File: src/rtl/tiny_fir_pkg.sv
// Package shared by the tiny FIR and its coefficient loader.
// Contents:
//   TAP_WIDTH       default coefficient width used by both blocks
//   tap_ld_state_t  state encoding of the coefficient loader FSM
package tiny_fir_pkg;

   localparam int TAP_WIDTH = 16;

   typedef enum logic [1:0] {
      IDLE      = 2'd0,
      STREAM    = 2'd1,
      WAIT_DONE = 2'd2,
      DONE      = 2'd3
   } tap_ld_state_t;

endpackage

File: src/rtl/fir_tap_regfile.sv
// Coefficient storage for the FIR tap loader.
// G_NUM_TAPS x G_TAP_WIDTH flop array, one synchronous write port and one
// combinational read port. The array has no reset, so stored coefficients
// survive a reset of the loader.
// Ports:
//   clk      in   clock
//   we       in   write strobe (already qualified by the caller)
//   wr_addr  in   write address; addresses >= G_NUM_TAPS are ignored
//   wr_data  in   write data
//   rd_addr  in   read address; addresses >= G_NUM_TAPS read as zero
//   rd_data  out  combinational read data
module fir_tap_regfile #(
   parameter int G_NUM_TAPS   = 16,
   parameter int G_TAP_WIDTH  = 16,
   parameter int G_ADDR_WIDTH = 4
) (
   input  logic                    clk,
   input  logic                    we,
   input  logic [G_ADDR_WIDTH-1:0] wr_addr,
   input  logic [G_TAP_WIDTH-1:0]  wr_data,
   input  logic [G_ADDR_WIDTH-1:0] rd_addr,
   output logic [G_TAP_WIDTH-1:0]  rd_data
);

   logic [G_TAP_WIDTH-1:0] mem_q [G_NUM_TAPS];
   logic                   wr_in_range;
   logic                   rd_in_range;

   // Range checks only exist when the address space is larger than the array.
   if (G_NUM_TAPS < (1 << G_ADDR_WIDTH)) begin : g_sparse
      assign wr_in_range = (wr_addr < G_ADDR_WIDTH'(G_NUM_TAPS));
      assign rd_in_range = (rd_addr < G_ADDR_WIDTH'(G_NUM_TAPS));
   end else begin : g_dense
      assign wr_in_range = 1'b1;
      assign rd_in_range = 1'b1;
   end

   always_ff @(posedge clk) begin
      if (we && wr_in_range) begin
         mem_q[wr_addr] <= wr_data;
      end
   end

   assign rd_data = rd_in_range ? mem_q[rd_addr] : '0;

endmodule

File: src/rtl/fir_tap_loader.sv
// Transmit side of the FIR coefficient-load interface.
// A host writes G_NUM_TAPS coefficients while the block is idle. On an
// accepted load_start the coefficients are streamed in index order over a
// valid/ready link, then the block waits for the FIR's tap_done_in and
// reports either load_done (one-cycle pulse) or load_err (sticky timeout).
//
// Link handshake: a beat transfers on a rising edge where tap_dout_valid and
// tap_dout_ready are both 1. Once valid is raised it stays high, and tap_dout
// stays stable, until the beat transfers; ready may toggle freely and valid
// never waits on ready.
//
// Ports:
//   clk, reset (async, active low)
//   enable               gates load_start acceptance and the done timeout
//   wr_addr/wr_data/wr_en host coefficient write, honoured only when wr_ready
//   wr_ready             high only while idle
//   load_start           request to stream all taps
//   busy                 high in every state except IDLE
//   load_done            one-cycle pulse on successful completion
//   load_err             sticky timeout flag, cleared by an accepted load_start
//   tap_dout/tap_dout_valid/tap_dout_ready  stream to the FIR
//   tap_done_in          FIR reports it has absorbed all taps
//   dbg_state            current FSM state
module fir_tap_loader
   import tiny_fir_pkg::*;
#(
   parameter int G_NUM_TAPS     = 16,
   parameter int G_TAP_WIDTH    = TAP_WIDTH,
   parameter int G_ADDR_WIDTH   = $clog2(G_NUM_TAPS),
   parameter int G_DONE_TIMEOUT = 255
) (
   input  logic                    clk,
   input  logic                    reset,
   input  logic                    enable,
   input  logic [G_ADDR_WIDTH-1:0] wr_addr,
   input  logic [G_TAP_WIDTH-1:0]  wr_data,
   input  logic                    wr_en,
   output logic                    wr_ready,
   input  logic                    load_start,
   output logic                    busy,
   output logic                    load_done,
   output logic                    load_err,
   output logic [G_TAP_WIDTH-1:0]  tap_dout,
   output logic                    tap_dout_valid,
   input  logic                    tap_dout_ready,
   input  logic                    tap_done_in,
   output logic [1:0]              dbg_state
);

   localparam int CNT_WIDTH = $clog2(G_DONE_TIMEOUT + 1);
   localparam logic [G_ADDR_WIDTH-1:0] LAST_IDX = G_ADDR_WIDTH'(G_NUM_TAPS - 1);
   localparam logic [CNT_WIDTH-1:0]    LAST_CNT = CNT_WIDTH'(G_DONE_TIMEOUT - 1);

   tap_ld_state_t           state_q, state_d;
   logic [G_ADDR_WIDTH-1:0] idx_q, idx_d;
   logic [CNT_WIDTH-1:0]    cnt_q, cnt_d;
   logic [G_TAP_WIDTH-1:0]  dout_q, dout_d;
   logic                    valid_q, valid_d;
   logic                    done_q, done_d;
   logic                    err_q, err_d;
   logic [G_ADDR_WIDTH-1:0] rd_addr;
   logic [G_TAP_WIDTH-1:0]  rd_data;

   // The read port looks one tap ahead so the next coefficient can be
   // registered on the same edge that accepts the current one. From IDLE
   // it points at tap 0 for the first beat.
   assign rd_addr = (state_q == STREAM) ? idx_q + G_ADDR_WIDTH'(1) : '0;

   fir_tap_regfile #(
      .G_NUM_TAPS   (G_NUM_TAPS),
      .G_TAP_WIDTH  (G_TAP_WIDTH),
      .G_ADDR_WIDTH (G_ADDR_WIDTH)
   ) u_regfile (
      .clk     (clk),
      .we      (wr_en && wr_ready),
      .wr_addr (wr_addr),
      .wr_data (wr_data),
      .rd_addr (rd_addr),
      .rd_data (rd_data)
   );

   always_comb begin
      state_d = state_q;
      idx_d   = idx_q;
      cnt_d   = cnt_q;
      dout_d  = dout_q;
      valid_d = valid_q;
      done_d  = 1'b0;
      err_d   = err_q;
      case (state_q)
         IDLE: begin
            if (load_start && enable) begin
               state_d = STREAM;
               idx_d   = '0;
               dout_d  = rd_data;
               valid_d = 1'b1;
               err_d   = 1'b0;
            end
         end
         STREAM: begin
            // valid is always high here, so ready alone accepts the beat
            if (tap_dout_ready) begin
               if (idx_q == LAST_IDX) begin
                  state_d = WAIT_DONE;
                  valid_d = 1'b0;
                  cnt_d   = '0;
               end else begin
                  idx_d  = idx_q + G_ADDR_WIDTH'(1);
                  dout_d = rd_data;
               end
            end
         end
         WAIT_DONE: begin
            // done is tested first so it wins over a same-cycle timeout
            if (tap_done_in) begin
               state_d = DONE;
               done_d  = 1'b1;
            end else if (enable) begin
               if (cnt_q == LAST_CNT) begin
                  state_d = IDLE;
                  err_d   = 1'b1;
               end else begin
                  cnt_d = cnt_q + CNT_WIDTH'(1);
               end
            end
         end
         DONE: begin
            state_d = IDLE;
         end
         default: begin
            state_d = IDLE;
         end
      endcase
   end

   always_ff @(posedge clk or negedge reset) begin
      if (!reset) begin
         state_q <= IDLE;
         idx_q   <= '0;
         cnt_q   <= '0;
         dout_q  <= '0;
         valid_q <= 1'b0;
         done_q  <= 1'b0;
         err_q   <= 1'b0;
      end else begin
         state_q <= state_d;
         idx_q   <= idx_d;
         cnt_q   <= cnt_d;
         dout_q  <= dout_d;
         valid_q <= valid_d;
         done_q  <= done_d;
         err_q   <= err_d;
      end
   end

   assign wr_ready       = (state_q == IDLE);
   assign busy           = (state_q != IDLE);
   assign load_done      = done_q;
   assign load_err       = err_q;
   assign tap_dout       = dout_q;
   assign tap_dout_valid = valid_q;
   assign dbg_state      = state_q;

endmodule

File: config.mk
export PLATFORM = ihp-sg13g2
export DESIGN_NAME = fir_tap_loader
export DESIGN_NICKNAME = d
export VERILOG_FILES = /design/src/rtl/tiny_fir_pkg.sv /design/src/rtl/fir_tap_regfile.sv /design/src/rtl/fir_tap_loader.sv
export SDC_FILE = /design/constraint.sdc
export NUM_CORES = 1
export LEC_CHECK = 0
export BUFFER_PORTS_ARGS = -buffer_cell sg13g2_buf_4
export CORE_UTILIZATION = 45
export DETAILED_ROUTE_END_ITERATION = 8
export PLACE_DENSITY_LB_ADDON = 0.08
export SYNTH_ARGS = -nofsm -noshare
export SYNTH_HDL_FRONTEND = slang
export SYNTH_SLANG_ARGS = --single-unit
File: constraint.sdc
create_clock -name clk -period 3 [get_ports clk]
set_clock_uncertainty 0.1 [all_clocks]
set_input_delay 0.75 -clock clk [delete_from_list [all_inputs] [get_ports clk]]
set_output_delay 0.75 -clock clk [all_outputs]
set_load 0.02 [all_outputs]
File: ihp-sg13g2_excerpts/config.mk
# Some lines of ihp-sg13g2/config.mk
# The design's config.mk overrides what is set with ?=.
export DONT_USE_CELLS += \
sg13g2_lgcp_1 \
sg13g2_sighold \
sg13g2_slgcp_1 \
sg13g2_dfrbp_2
export IO_PLACER_V ?= Metal2
export IO_PLACER_H ?= Metal3
export MIN_ROUTING_LAYER    ?= Metal2
export MAX_ROUTING_LAYER    ?= Metal5
File: ihp-sg13g2_excerpts/tech.lef
# Some lines of ihp-sg13g2/lef/sg13g2_tech.lef
LAYER Metal1
  TYPE ROUTING ;
  DIRECTION HORIZONTAL ;
  PITCH 0.42 ;
  WIDTH 0.16 ;
END Metal1
LAYER Metal2
  TYPE ROUTING ;
  DIRECTION VERTICAL ;
  PITCH 0.48 ;
  WIDTH 0.20 ;
END Metal2
LAYER Metal3
  TYPE ROUTING ;
  DIRECTION HORIZONTAL ;
  PITCH 0.42 ;
  WIDTH 0.20 ;
END Metal3
LAYER Metal4
  TYPE ROUTING ;
  DIRECTION VERTICAL ;
  PITCH 0.48 ;
  WIDTH 0.20 ;
END Metal4
LAYER Metal5
  TYPE ROUTING ;
  DIRECTION HORIZONTAL ;
  PITCH 0.42 ;
  WIDTH 0.20 ;
END Metal5
# Some lines of ihp-sg13g2/lef/sg13g2_stdcell.lef
SITE CoreSite
  CLASS CORE ;
  SIZE 0.48 BY 3.78 ;
END CoreSite
File: ihp-sg13g2_excerpts/setRC.tcl
# Some lines of ihp-sg13g2/setRC.tcl
# kohm/um and pF/um, for estimates until the routed wires are extracted.
set_layer_rc -layer Metal2 -resistance 2.53519E-03 -capacitance 1.69121E-04
set_layer_rc -layer Metal3 -resistance 1.54329E-03 -capacitance 1.82832E-04
set_layer_rc -layer Metal4 -resistance 6.31424E-04 -capacitance 1.66454E-04
set_layer_rc -layer Metal5 -resistance 6.84051E-04 -capacitance 8.57431E-05
set_wire_rc -signal -resistance 2.07259E-03 -capacitance 1.73072E-04
set_wire_rc -clock -resistance 2.48603E-03 -capacitance 1.44812E-04
File: ihp-sg13g2_excerpts/cells.lib
/* Parts of the Liberty data used for synthesis and timing (excerpt, values as in the source).
   Cells: for some kinds of gate, the type with the most instances after synthesis of run 1. Some
   cells of the worst setup path after layout of run 1 are included. Some of that path's arcs have
   their delay table, with only the index points near the path's slews and loads. Of an arc's
   conditions, only those that set its delay on the path are kept. Further tables are examples, with
   their first few index points only. Everything else is left out. */
/* ihp-sg13g2/lib/sg13g2_stdcell_typ_1p20V_25C.lib */
library (sg13g2_stdcell_typ_1p20V_25C) {
  delay_model : table_lookup;
  capacitive_load_unit (1,pf);
  leakage_power_unit : "1pW";
  time_unit : "1ns";
  voltage_unit : "1V";
  nom_temperature : 25;
  nom_voltage : 1.2;
  operating_conditions (sg13g2_stdcell_typ_1p20V_25C) {
    process : 1;
    temperature : 25;
    voltage : 1.2;
  }
  lu_table_template (TIMING_DELAY_7x7ds1) {
    variable_1 : input_net_transition;
    variable_2 : total_output_net_capacitance;
  }
  power_lut_template (passive_POWER_7x1ds1) {
    variable_1 : input_transition_time;
  }
  cell (sg13g2_a22oi_1) {
    area : 10.8486;
    pin (Y) {
      direction : "output";
      function : "!((A1*A2)+(B1*B2))";
      timing () {
        related_pin : "B1";
        timing_sense : negative_unate;
        timing_type : combinational;
        when : "(A1 * !A2)";
        cell_fall (TIMING_DELAY_7x7ds1) {
          index_1 ("0.0186, 0.0966");
          index_2 ("0.001, 0.0234, 0.039");
          values ( \
            "0.0392895, 0.132523, 0.196442", \
            "0.0650739, 0.169775, 0.234439" \
          );
        }
      }
    }
    pin (A1) {
      direction : "input";
      capacitance : 0.00310361;
    }
    pin (A2) {
      direction : "input";
      capacitance : 0.00309569;
    }
    pin (B1) {
      direction : "input";
      capacitance : 0.00303787;
    }
    pin (B2) {
      direction : "input";
      capacitance : 0.00301539;
    }
  }
  cell (sg13g2_buf_1) {
    area : 7.2576;
    pin (X) {
      direction : "output";
      function : "A";
      timing () {
        related_pin : "A";
        timing_sense : positive_unate;
        timing_type : combinational;
        cell_fall (TIMING_DELAY_7x7ds1) {
          index_1 ("0.0186, 0.0966, 0.174, 0.3294, 0.6408");
          index_2 ("0.0234, 0.039, 0.0648");
          values ( \
            "0.107891, 0.142774, 0.200168", \
            "0.142136, 0.177085, 0.234525", \
            "0.163464, 0.198522, 0.256115", \
            "0.194589, 0.229552, 0.287209", \
            "0.237272, 0.27227, 0.32979" \
          );
        }
      }
    }
    pin (A) {
      direction : "input";
      capacitance : 0.00226339;
    }
  }
  cell (sg13g2_dfrbpq_1) {
    area : 48.9888;
    cell_leakage_power : 510.516;
    pin (Q) {
      direction : "output";
      function : "IQ";
    }
    pin (CLK) {
      direction : "input";
      capacitance : 0.00276968;
      internal_power () {
        rise_power (passive_POWER_7x1ds1) {
          index_1 ("0.0186, 0.0966, 0.174");
          values ( \
            "0.0110468, 0.0106605, 0.0106869" \
          );
        }
      }
    }
    pin (D) {
      direction : "input";
      capacitance : 0.00141962;
    }
    pin (RESET_B) {
      direction : "input";
      capacitance : 0.00508666;
    }
    ff (IQ,IQN) {
      clear : "RESET_B'";
      clocked_on : "CLK";
      next_state : "D";
    }
  }
  cell (sg13g2_inv_1) {
    area : 5.4432;
    pin (Y) {
      direction : "output";
      function : "!(A)";
      timing () {
        related_pin : "A";
        timing_sense : negative_unate;
        timing_type : combinational;
        cell_rise (TIMING_DELAY_7x7ds1) {
          index_1 ("0.0186, 0.0966");
          index_2 ("0.039, 0.0648");
          values ( \
            "0.128137, 0.199515", \
            "0.172342, 0.243951" \
          );
        }
      }
    }
    pin (A) {
      direction : "input";
      capacitance : 0.00286745;
    }
  }
  cell (sg13g2_mux2_1) {
    area : 18.144;
    cell_leakage_power : 246.339;
    pin (X) {
      direction : "output";
      function : "(!S*A0)+(S*A1)";
    }
    pin (A0) {
      direction : "input";
      capacitance : 0.00278055;
    }
    pin (A1) {
      direction : "input";
      capacitance : 0.00288461;
    }
    pin (S) {
      direction : "input";
      capacitance : 0.00505031;
    }
  }
  cell (sg13g2_nand2_1) {
    area : 7.2576;
    cell_leakage_power : 81.2456;
    pin (Y) {
      direction : "output";
      function : "!(A*B)";
    }
    pin (A) {
      direction : "input";
      capacitance : 0.00288593;
    }
    pin (B) {
      direction : "input";
      capacitance : 0.00297812;
    }
  }
  cell (sg13g2_nand2_2) {
    area : 10.8864;
    pin (Y) {
      direction : "output";
      function : "!(A*B)";
      timing () {
        related_pin : "B";
        timing_sense : negative_unate;
        timing_type : combinational;
        cell_fall (TIMING_DELAY_7x7ds1) {
          index_1 ("0.174, 0.3294, 0.6408");
          index_2 ("0.001, 0.0468, 0.078");
          values ( \
            "0.0707263, 0.201703, 0.271956", \
            "0.0874377, 0.253501, 0.332187", \
            "0.109149, 0.33448, 0.431088" \
          );
        }
      }
    }
    pin (A) {
      direction : "input";
      capacitance : 0.00559162;
    }
    pin (B) {
      direction : "input";
      capacitance : 0.00571313;
    }
  }
  cell (sg13g2_nor3_1) {
    area : 9.072;
    pin (Y) {
      direction : "output";
      function : "!(A+B+C)";
      timing () {
        related_pin : "C";
        timing_sense : negative_unate;
        timing_type : combinational;
        cell_fall (TIMING_DELAY_7x7ds1) {
          index_1 ("0.0966, 0.174");
          index_2 ("0.001, 0.0234");
          values ( \
            "0.0474234, 0.119443", \
            "0.0598103, 0.153787" \
          );
        }
      }
    }
    pin (A) {
      direction : "input";
      capacitance : 0.00301098;
    }
    pin (B) {
      direction : "input";
      capacitance : 0.00302226;
    }
    pin (C) {
      direction : "input";
      capacitance : 0.00289876;
    }
  }
  cell (sg13g2_o21ai_1) {
    area : 9.072;
    cell_leakage_power : 126.64;
    pin (Y) {
      direction : "output";
      function : "!((A1+A2)*B1)";
    }
    pin (A1) {
      direction : "input";
      capacitance : 0.00337155;
    }
    pin (A2) {
      direction : "input";
      capacitance : 0.0033406;
    }
    pin (B1) {
      direction : "input";
      capacitance : 0.00320963;
    }
  }
  cell (sg13g2_xnor2_1) {
    area : 14.5152;
    pin (Y) {
      direction : "output";
      function : "!(A^B)";
      timing () {
        related_pin : "A";
        timing_sense : non_unate;
        timing_type : combinational;
        cell_rise (TIMING_DELAY_7x7ds1) {
          index_1 ("0.174, 0.3294, 0.6408");
          index_2 ("0.0234, 0.039, 0.0648, 0.108");
          values ( \
            "0.246367, 0.337443, 0.486359, 0.735361", \
            "0.295512, 0.392438, 0.544284, 0.793939", \
            "0.374493, 0.486539, 0.652652, 0.911142" \
          );
        }
      }
    }
    pin (A) {
      direction : "input";
      capacitance : 0.00562179;
    }
    pin (B) {
      direction : "input";
      capacitance : 0.00508831;
    }
  }
}
# After elaboration in Yosys (flattened, before gate mapping)
# Memory sizes are Yosys's and may differ from the RTL's.
# Cells that the tools add are included.
# totals
regBits,33
ramBits,256
inputBits,27
output_inout_bits,23
elab_cells,72
n_memories,1
# classes
addsub,2
n_eq_ne,15
mux,35
n_reduce_logical,12
# mem_list
memory,words,word_bits,read_ports,rd_ports_with_merged_regs,wr,line,rtl
u_regfile.mem_q,16,16,1,0,1,fir_tap_regfile.sv:25,logic [G_TAP_WIDTH-1:0] mem_q [G_NUM_TAPS];
# ops
op,n
two-way mux 16 bit,3
two-way mux 8 bit,5
one-hot mux 16 bit (2 select lines),1
two-way mux 4 bit,4
one-hot mux 8 bit (2 select lines),1
two-way mux 2 bit,6
!= test 2 bit (second input constant),6
two-way mux 1 bit,11
AND reduction 5 bit,2
adder 8 x 1 -> 8 bit (second input constant),1
equality test 8 bit (second input constant),1
one-hot mux 2 bit (4 select lines),1
one-hot mux 4 bit (2 select lines),1
AND reduction 4 bit,2
nonzero test 2 bit,4
!= test 3 bit (second input constant),2
AND reduction 6 bit,1
adder 4 x 1 -> 4 bit (second input constant),1
equality test 2 bit (second input constant),2
equality test 4 bit (second input constant),1
!= test 2 x 1 -> 1 bit (second input constant),2
one-hot mux 1 bit (2 select lines),2
equality test 2 x 1 -> 1 bit (second input constant),1
logical AND 1 bit,2
zero test 2 bit,1

# Logic depth before layout (Yosys ltp)
# Gate-level depths: netlist of run 1.
# An unclocked memory read counts as a cell.
# depth
word_depth,6
mapped_depth,11
depth_no_buf,7

# Cells and area by module
# From an unflattened synthesis of run 1, not the netlist that was laid out.
# hier_totals
hier_cells,891
area_unflattened_um2,24718.1
# modules_own_cells
module,instances,cells_per_inst,area_per_inst_um2,seq_area_each_um2
fir_tap_regfile,1,740,21758.9,12541.1
fir_tap_loader,1,151,2959.2,1616.6

# Worst setup path before layout of run 1
# OpenSTA, ideal clock, no wires.
# synth_path
path_type,in2reg
start,input port wr_addr[1]
end,memory u_regfile.mem_q[1][10]
setup_ns,0.122
t_arrival_ns,1.477
t_required_ns,2.778
path_slack_ns,1.301
path_stages,6
path_buffers,3
cell_sequence,buf_1 > nand2b_1 > nand2b_1 > buf_2 > buf_2 > mux2_1
# synth_rtl
element,line,rtl
"start, declared",fir_tap_loader.sv:35,"input logic [G_ADDR_WIDTH-1:0] wr_addr,"
"end, declared",fir_tap_regfile.sv:25,
# Straight into the memory's write port.

# Worst setup path in the final report of run 1
# layout_path
start,register idx_q[2]
end,"register dout_q[13], in the netlist tap_dout[13]"
# layout_via
elab_chain_cells,6
word_cells_on_any_way,10
classes_between,1 x add/sub; 2 x eq/ne; 5 x mux; 1 x reduce/logical; 1 x memory
# layout_lines
element,line,rtl
"start, declared",fir_tap_loader.sv:55,"logic [G_ADDR_WIDTH-1:0] idx_q, idx_d;"
"start signal, assigned",fir_tap_loader.sv:147,idx_q <= idx_d;
adder 4 x 1 -> 4 bit,fir_tap_loader.sv:67,assign rd_addr = (state_q == STREAM) ? idx_q + G_ADDR_WIDTH'(1) : '0;
two-way mux 4 bit,fir_tap_loader.sv:67,
memory read (16 x 16 bit),--,
two-way mux 16 bit,fir_tap_loader.sv:103,if (idx_q == LAST_IDX) begin
two-way mux 16 bit,fir_tap_loader.sv:102,if (tap_dout_ready) begin
one-hot mux 16 bit (2 select lines),fir_tap_loader.sv:90,case (state_q)
"end signal, assigned",fir_tap_loader.sv:149,dout_q <= dout_d;
"end, declared",fir_tap_loader.sv:57,"logic [G_TAP_WIDTH-1:0] dout_q, dout_d;"
# Several ways; a longest one is shown, not always the timed one. The select of a mux whose other input is x is not followed.
# A chain may end at the register's enable or synchronous reset.

# Use of the excerpt's cells after synthesis of run 1
# synth_cell_usage
cell,n,total_area_um2
dfrbpq_1,289,14157.8
mux2_1,288,5225.5
nand2_1,102,740.3
o21ai_1,79,716.7
buf_1,58,420.9
a22oi_1,35,379.7
nor3_1,26,235.9
inv_1,21,114.3
xnor2_1,5,72.6
nand2_2,4,43.5
other types (22),318,3436.5
all cells,1225,25543.6

# Slew, load and delay along the final worst setup path of run 1
# With extracted wires. A load is pins plus wire; the timer also models wire resistance, so a delay can differ from the table's value at that load.
# layout_path_start
path_type,reg2reg
launch_clock_arrival_ns,0.3073
# layout_path_arcs
cell,arc,edge_in_out,input_wire_delay_ns,in_slew_ns,output_load_pF,cell_delay_ns,out_arrival_ns
dfrbpq_1,CLK -> Q,rise -> fall,0.0000,0.0267,0.0180,0.1998,0.5070
inv_1,A -> Y,fall -> rise,0.0001,0.0630,0.0532,0.1924,0.6995
xnor2_1,A -> Y,rise -> rise,0.0004,0.2194,0.0459,0.3933,1.0932
nand2_2,B -> Y,rise -> fall,0.0001,0.4014,0.0676,0.3262,1.4195
buf_1,A -> X,fall -> fall,0.0010,0.2521,0.0452,0.2274,1.6479
buf_1,A -> X,fall -> fall,0.0007,0.1460,0.0401,0.1928,1.8414
nand2_1,B -> Y,fall -> rise,0.0006,0.1295,0.0036,0.0686,1.9106
a22oi_1,B1 -> Y,rise -> fall,0.0000,0.0488,0.0124,0.0989,2.0095
nor3_1,C -> Y,fall -> rise,0.0003,0.1586,0.0068,0.1495,2.1594
nor3_1,C -> Y,rise -> fall,0.0001,0.1374,0.0028,0.0606,2.2200
# layout_path_end
t_arrival_ns,2.2200
t_required_ns,3.0884
path_slack_ns,0.8684

==> results.toml, run 1 <==
[outcome]
status = "complete, no violations"

[critical_path]
timing.rr.start = "idx_q[2]"
slowest_stage = "xnor2_1"
critPathRequiredTime_ns = 3.09
reg2reg_to = "tap_dout[13]"
path_cells = "inv_1 -> xnor2_1 -> nand2_2 -> buf_1 -> buf_1 -> nand2_1 -> a22oi_1 -> nor3_1 -> nor3_1"
path_buf_inv = 3
max_stage_delay_ns = 0.39
worstPathMaxFanout = 8
critPathKind = "flop to flop"
endpoint = "tap_dout[13]"
worstRegToRegCells = 9
path_depth = 9
cp-start-kind = "flop"
crit_start = "idx_q[2]"
r2r_slack_ns = 0.87
endpoint_kind = "flop"
arrival_ns = 2.22
crit_family = "buffers and inverters"

[synthesis]
yosysTopAreaCell = "dfrbpq_1"
syn_inst = 1225
ys_ff_latch = 289
synth_cell_types = 32
synth.top_cell.area_share = 0.554
postSynthAreaPerCell_um2 = 20.9
ys_seq_area_frac = 0.554
ys_top_cells_by_area = "dfrbpq_1 55%, mux2_1 20%, nand2_1 2.9%"
ys_warn_count = 1
synthesis.area_um2 = 25500

[cts]
cts_buffers = 46
cts_buffer_depth = 3
cts_max_level = 3
clock_latency_ns = 0.31
postCtsSetupBuffers = 0
cts_tree = "built"
cts.repair.resized = 0
clock-sinks = 289
cts_hold_buf = 0
clk_pin_slew_ns = 0.03
root_buffer = "buf_8"

[pwr]
p_leak_uw = 1.79
vdd_drop_max_mv = 6.63
powerDensity_nw_per_um2 = 509

[placement]
postPlaceCellArea_um2 = 27700
gp_congestion = 0.464
dp.final_hpwl_mm = 38.9
port_buffers = 49

[floorplanning]
die_w_um = 273
ios = 50
num_tap_cells = 0
die_area_um2 = 74700
rows = 62
initial_utilization = 0.459
core-area_um2 = 55700
die_h_um = 273

[min_path]
hp-class = "flop to flop"

[routing]
wl_metal4_um = 752
drcViolationCount = 0
wire_per_inst_um = 32.3
viasPerCell = 5.99
ant_nets = 0
first_pass_iters = 4
metal3WireLength_mm = 24.0
wl_mm = 51.5
drt-metal2-wl_mm = 26.7
drt-initial-drc-count = 384
vias = 9560

[global_route]
grt-ovfl-total = 0
grt_max_degree = 9
grtUsageTotal = 0.0906
grt_pass1_wl_mm = 76.4
antenna_found_initial = 0
grt_pass1_vias = 10100

[sta]
rsz0062_at_grt = "false"
fin_setup_tns_ns = 0
slew_viol_final = 0
slew-limit-headroom = 0.737
fanout_violations = 0
period_share = 0.711
fmax_mhz = 469
setup_viol = 0
period_needed_ns = 2.13
tightest_slew_ns = 0.659
hold_viol_final = 0

[cells_and_area]
final_common_cell = "dfrbpq_1"
layout-drive-gt1-share = 0.0721
n_antenna_cell = 0
fillers = 3030
nets = 1619
fin_area_um2 = 29800
mostFrequentLayoutCells = "289 x dfrbpq_1, 288 x mux2_1, 256 x tiehi"
syn_to_final_growth_pct = 16.7

[job]
drv_cap = 0
-- layer usage --
layer,global-route usage,share of wire
Metal5,0,0
Metal4,0.000287,0.015
Metal3,0.155,0.47
Metal2,0.212,0.52
-- cells in the mapped netlist (all sizes together) --
cell    number
and2        17
a21o         3
buf        126
and4         1
nand2      106
o21ai       79
a221oi      33
dfrbpq     289
inv         21
nor3        27
xnor2        5
nand4        9
and3         2
mux2       288
nand3       37
nand2b      38
or3          1
xor2         1
a21oi       51
a22oi       35
tiehi        1
or2          4
nor2        46
nor2b        5
-- area by class of cell --
| class | count | area [um2] | share of cell area |
|---|---|---|---|
| inverters | 21 | 114 | 0.00383 |
| multi-input cells | 788 | 9850 | 0.330 |
| repair buffers | 190 | 1760 | 0.0590 |
| flip-flops and latches | 289 | 14200 | 0.475 |
| clock inverters | 1 | 5.44 | 0.000183 |
| tie cells | 256 | 1860 | 0.0623 |
| clock buffers | 50 | 2070 | 0.0695 |
-- power breakdown --
part | switching, uW | internal (uW)
combinational | 1670 | 1700
clock | 1160 | 2200
sequential | 682 | 7760
-- per-stage QoR --
stage / cells / total power, uW / setup slack (ns) / hold slack, ns / util
after detailed placement: 1544 / 11900 / 0.768 / 0.182 / 0.498
after CTS: 1595 / 15200 / 0.873 / 0.190 / 0.535
final: 1595 / 15200 / 0.868 / 0.186 / 0.535
after global placement: 1544 / 11800 / 0.778 / 0.189 / 0.498
after global routing: 1595 / 15800 / 0.721 / 0.213 / 0.535
after floorplan: 1480 / 10800 / 1.30 / 0.178 / -
-- tightest hold or removal path, cell delays in order (launching register included) --
cell,delay (ns)
dfrbpq_1,0.18
a21oi_1,0.04
nor2_1,0.03
-- worst min-delay path by stage --
| stage | startpoint | slack, ns | endpoint | cells past startpoint |
|---|---|---|---|---|
| floorplan | cnt_q[7] | 0.18 | cnt_q[7] | 2 |
| global placement | load_err | 0.19 | load_err | 2 |
| detailed placement | load_err | 0.18 | load_err | 2 |
| CTS | load_err | 0.19 | load_err | 2 |
| global route | load_err | 0.21 | load_err | 2 |
| finish | load_err | 0.19 | load_err | 2 |
-- state kept, by name, indices dropped and copies added (netlist names) --
name	count
tap_dout_valid	1
tap_dout	16
dbg_state	2
load_err	1
idx_q	4
u_regfile.mem_q	256
load_done	1
cnt_q	8
-- cell families after synthesis --
logic type / after synthesis / synth area share
other cells: 1 / 0.000284
mux: 288 / 0.205
buf+inv: 147 / 0.0600
xor+xnor: 6 / 0.00341
simple gates: 293 / 0.0960
flops: 289 / 0.554
compound gates: 201 / 0.0815
Note: power is estimated with default switching activity, not from simulation.
==> run 2: changes to the inputs <==
- clock period: 3 -> 2 ns (I/O delays scaled with it)
==> run 2 against run 1 <==
Net effect:
- clock power up 51%
- critical path depth decreased by 1
- critical endpoint is now tap_dout[2]
- die area unchanged
- design area grew 1.2%
- worst setup slack got worse by 0.66 ns
- non-clock buffer count increased by 25
- register-to-register slack lost 0.66 ns
- first-iteration DRC count is 21% higher
==> results.toml, run 2 (synthesis gave the netlist of run 1 again) <==
[outcome]
status = "complete, no violations"

[placement]
port_buffers = 49
gp_congestion = 0.458
dp.final_hpwl_mm = 39.8
pre_cts_ws_ns = 0.140

[global_route]
antenna_found_initial = 0
grtUsagemetal3 = 0.162
busiest_layer = "Metal2"
grt_pass1_vias = 10500
grtUsageTotal = 0.0937
grt_max_degree = 9
use_metal2 = 0.218
grt_use_metal4 = 0
grt_pass1_wl_mm = 78.9
grt-ovfl-total = 0

[cts]
cts_buffer_depth = 3
clock-sinks = 289
cts_tree = "built"
cts_hold_buf = 0
cts_buffers = 46
cts_max_level = 3
postCtsSetupBuffers = 0
cts.repair.resized = 0
clk_pin_slew_ns = 0.03
root_buffer = "buf_8"
clock_latency_ns = 0.31

[routing]
wire_per_inst_um = 32.8
drt-initial-drc-count = 463
vias = 9693
first_pass_iters = 5
drcViolationCount = 0
wl_mm = 53.1
ant_nets = 0
viasPerCell = 5.98

[floorplanning]
initial_utilization = 0.459
die_w_um = 273
ios = 50
num_tap_cells = 0
rows = 62
core-area_um2 = 55700
die_area_um2 = 74700
die_h_um = 273

[critical_path]
crit_start = "dbg_state[0]"
worstPathMaxFanout = 8
critPathKind = "flop to flop"
endpoint_kind = "flop"
critPathRequiredTime_ns = 2.06
worstRegToRegCells = 8
r2r_slack_ns = 0.21
max_stage_delay_ns = 0.24
cp-start-kind = "flop"
path_cells = "nor2b_1 -> buf_1 -> nand2b_1 -> buf_1 -> buf_1 -> nand3_1 -> nand3_1 -> a221oi_1"
timing.rr.start = "dbg_state[0]"
arrival_ns = 1.85
reg2reg_to = "tap_dout[2]"
cpMostUsedCell = "buf_1"
endpoint = "tap_dout[2]"
slowest_stage = "dfrbpq_1"

[cells_and_area]
layout-drive-gt1-share = 0.0957
top_register = "u_regfile.mem_q"
final_common_cell = "dfrbpq_1"
nets = 1644
n_antenna_cell = 0
largest_reg_flops = 256
mostFrequentLayoutCells = "289 x dfrbpq_1, 288 x mux2_1, 256 x tiehi"
syn_to_final_growth_pct = 18.1

[sta]
fmax_mhz = 559
slew-limit-headroom = 0.843
fanout_violations = 0
period_needed_ns = 1.79
setup_viol = 0
tightest_slew_ns = 0.394
period_share = 0.895
hold_viol_final = 0
fin_setup_tns_ns = 0
slew_viol_final = 0
fin_ws_ns = 0.211
rsz0062_at_grt = "false"

[pwr]
powerDensity_nw_per_um2 = 760
p_leak_uw = 1.79
total_power_uw = 22900
vdd_drop_max_mv = 20.6

[job]
drv_cap = 0

[min_path]
min_from = "load_err"
hp-class = "flop to flop"
==> run 2: worst min-delay path by stage <==
stage,endpoint,cells past startpoint
3_3_place_gp,tap_dout_valid,2
4_1_cts,load_err,2
6_report,load_err,2
3_5_place_dp,load_err,2
5_1_grt,load_err,2
2_1_floorplan,cnt_q[7],2
==> run 2: cell type report <==
type                       count  area (um2)
clock buffer                  50        2070
clock inverter                 1        5.44
fill                        2977       25500
inverter                      21         114
multi-input combinational    788        9850
sequential                   289       14200
tie                          256        1860
timing repair buffer         215        2110
==> run 2: per-layer routing <==
layer | share of wire | wire, um | vias up
Metal2 | 0.51 | 27100 | 4485
Metal5 | 0 | 0 | -
Metal4 | 0.012 | 652 | 0
Metal1 | - | - | 5069
Metal3 | 0.48 | 25300 | 139
==> run 2: worst max-delay path: cells and delay by family, from the launching register on <==
| family | cells | cell delay [ns] |
|---|---|---|
| buf+inv | 3 | 0.67 |
| simple gates | 4 | 0.49 |
| flops | 1 | 0.24 |
| compound gates | 1 | 0.14 |
==> run 2: per-stage QoR <==
| stage | hold WS, ns | instances | area [um2] | util |
|---|---|---|---|---|
| CTS | 0.198 | 1620 | 30200 | 0.542 |
| floorplan | 0.178 | 1480 | 27400 | - |
| detailed placement | 0.188 | 1569 | 28100 | 0.504 |
| global route | 0.217 | 1620 | 30200 | 0.542 |
| finish | 0.196 | 1620 | 30200 | 0.542 |
| global placement | 0.190 | 1569 | 28100 | 0.504 |
==> run 2: power breakdown <==
part           switching (uW)  internal [uW]  total (uW)
combinational            2560           2670        5230
sequential                983          11600       12600
clock                    1760           3300        5060
total                    5300          17600       22900
==> run 3: changes to the inputs <==
- BUFFER_PORTS_ARGS: -buffer_cell sg13g2_buf_4 -> -buffer_cell sg13g2_buf_2
- CORE_MARGIN: not set -> 22
- GPL_ROUTABILITY_DRIVEN: not set -> 0
==> run 3 against run 2 <==
Net effect:
- combinational power fell by 1%
- worst setup slack improved by 0.0017 ns
- hold slack lost 0.0097 ns
- sequential share of layout area rose by 0.42 points
- die area up 6.7%
- final cell count up 0.37%
- routed wire length shrank 0.24%
- count of clock-buffer cells in the layout unchanged
- first-iteration DRC count fell by 12%
- sequential power is essentially flat
- flip-flop and latch count unchanged
- power shrank 0.21%
- critical endpoint is now u_regfile.mem_q[8][5]
==> results.toml, run 3 (synthesis gave the netlist of run 1 again) <==
[critical_path]
worstPathMaxFanout = 8
path_buf_inv = 1
max_stage_delay_ns = 0.41
slowest_stage = "nor3_1"
crit_family = "simple AND/OR/NAND/NOR gates"
endpoint_kind = "flop"
path_cells = "nor2_2 -> nand4_1 -> nor3_1 -> buf_2 -> mux2_1"
critPathRequiredTime_ns = 2.09
cp-start-kind = "flop"
arrival_ns = 1.87
critPathKind = "flop to flop"

[pwr]
pwr-share-seq = 0.553
p_leak_uw = 1.80
switchingPower_uw = 5360
p_int_uw = 17500
combPwrFrac = 0.226
vdd_drop_max_mv = 10.2
p_sw_frac = 0.234
total_power_uw = 22900
clkPwrFrac = 0.222
powerDensity_nw_per_um2 = 765

[sta]
slew-limit-headroom = 0.819
period_needed_ns = 1.79
setup_viol = 0
fanout_violations = 0
fmax_mhz = 559
tightest_slew_ns = 0.454
hold_viol_final = 0
rsz0062_at_grt = "false"
period_share = 0.894
fin_setup_tns_ns = 0
slew_viol_final = 0

[routing]
drcViolationCount = 0
drt-initial-drc-count = 406
vias = 9790
wl_metal4_mm = 1.20
ant_nets = 0
first_pass_iters = 5
metal3WireLength_mm = 25.5
wire_per_inst_um = 32.6
wl_mm = 52.9
viasPerCell = 6.02
drt-metal2-wl_mm = 26.2

[cells_and_area]
layout-drive-gt1-share = 0.0904
stdcell_count = 1626
top_register = "u_regfile.mem_q"
final_common_cell = "dfrbpq_1"
n_antenna_cell = 0
mostFrequentLayoutCells = "289 x dfrbpq_1, 288 x mux2_1, 256 x tiehi"
syn_to_final_growth_pct = 17.0
fillers = 2992
nets = 1650
largest_reg_flops = 256
utilization = 0.536

[cts]
root_buffer = "buf_8"
postCtsSetupBuffers = 0
cts_max_level = 3
clock-sinks = 289
clk_pin_slew_ns = 0.03
cts_buffer_depth = 3
cts_hold_buf = 0
cts_tree = "built"
cts_buffers = 46
clock_latency_ns = 0.31
cts.repair.resized = 0

[floorplanning]
num_tap_cells = 0
die_w_um = 282
ios = 50
initial_utilization = 0.458
die_h_um = 282
die_area_um2 = 79700
rows = 62
core-area_um2 = 55800

[global_route]
grtUsageTotal = 0.0869
grt_pass1_vias = 10600
grt-ovfl-total = 0
grt_pass1_wl_mm = 79.0
antenna_found_initial = 0
grt_max_degree = 9

[placement]
placedCellCount = 1575
port_buffers = 49
dp.final_hpwl_mm = 40.1

[min_path]
hp-class = "flop to flop"

[outcome]
status = "complete, no violations"

[job]
drv_cap = 0
## run 3: path summary, 6_finish.rpt
path,depth (start not counted),startpoint,slack [ns],to
min in group asynchronous,1,reset,0.36,tap_dout_valid
worst max register to register,5,dbg_state[1],0.21,u_regfile.mem_q[8][5]
worst max-delay path,5,dbg_state[1],0.21,u_regfile.mem_q[8][5]
max in group asynchronous,3,reset,0.97,cnt_q[3]
worst min register to register,2,load_err,0.19,load_err
worst min-delay path,2,load_err,0.19,load_err
## run 3: area by class of cell
class / count / area, um2 / area share
sequential: 289 / 14200 / 0.474
clock buffer: 50 / 2070 / 0.0693
tie: 256 / 1860 / 0.0621
clock inverter: 1 / 5.44 / 0.000182
timing repair buffer: 221 / 1840 / 0.0616
multi-input combinational: 788 / 9850 / 0.329
inverter: 21 / 114 / 0.00382
## run 3: layer usage
layer | global-route usage | vias up | part of all wire
Metal1 | - | 5084 | -
Metal4 | 0.00193 | 0 | 0.023
Metal5 | 0 | - | 0
Metal2 | 0.198 | 4540 | 0.49
Metal3 | 0.152 | 166 | 0.48
## run 3: power groups by stage
| stage | clock, uW | combinational [uW] | sequential (uW) |
|---|---|---|---|
| after CTS | 5110 | 5180 | 12700 |
| after global routing | 5310 | 5680 | 12900 |
| after global placement | 0 | 5110 | 12700 |
| after floorplan | 0 | 3790 | 12400 |
| after detailed placement | 0 | 5130 | 12700 |
| final | 5070 | 5160 | 12600 |
## run 3: stage by stage
step,setup slack [ns],hold slack [ns],area [um2]
after floorplan,0.551,0.178,27400
after global placement,0.0770,0.185,27800
after detailed placement,0.0862,0.179,27800
after CTS,0.184,0.187,29900
after global routing,0.0753,0.211,29900
final,0.212,0.187,29900
## run 3: tightest hold or removal path, delay by kind of cell (launching register included)
kind / cells / cell delay [ns]
AO/OA/AOI/OAI: 1 / 0.05
flip-flops: 1 / 0.17
AND/OR/NAND/NOR: 1 / 0.03
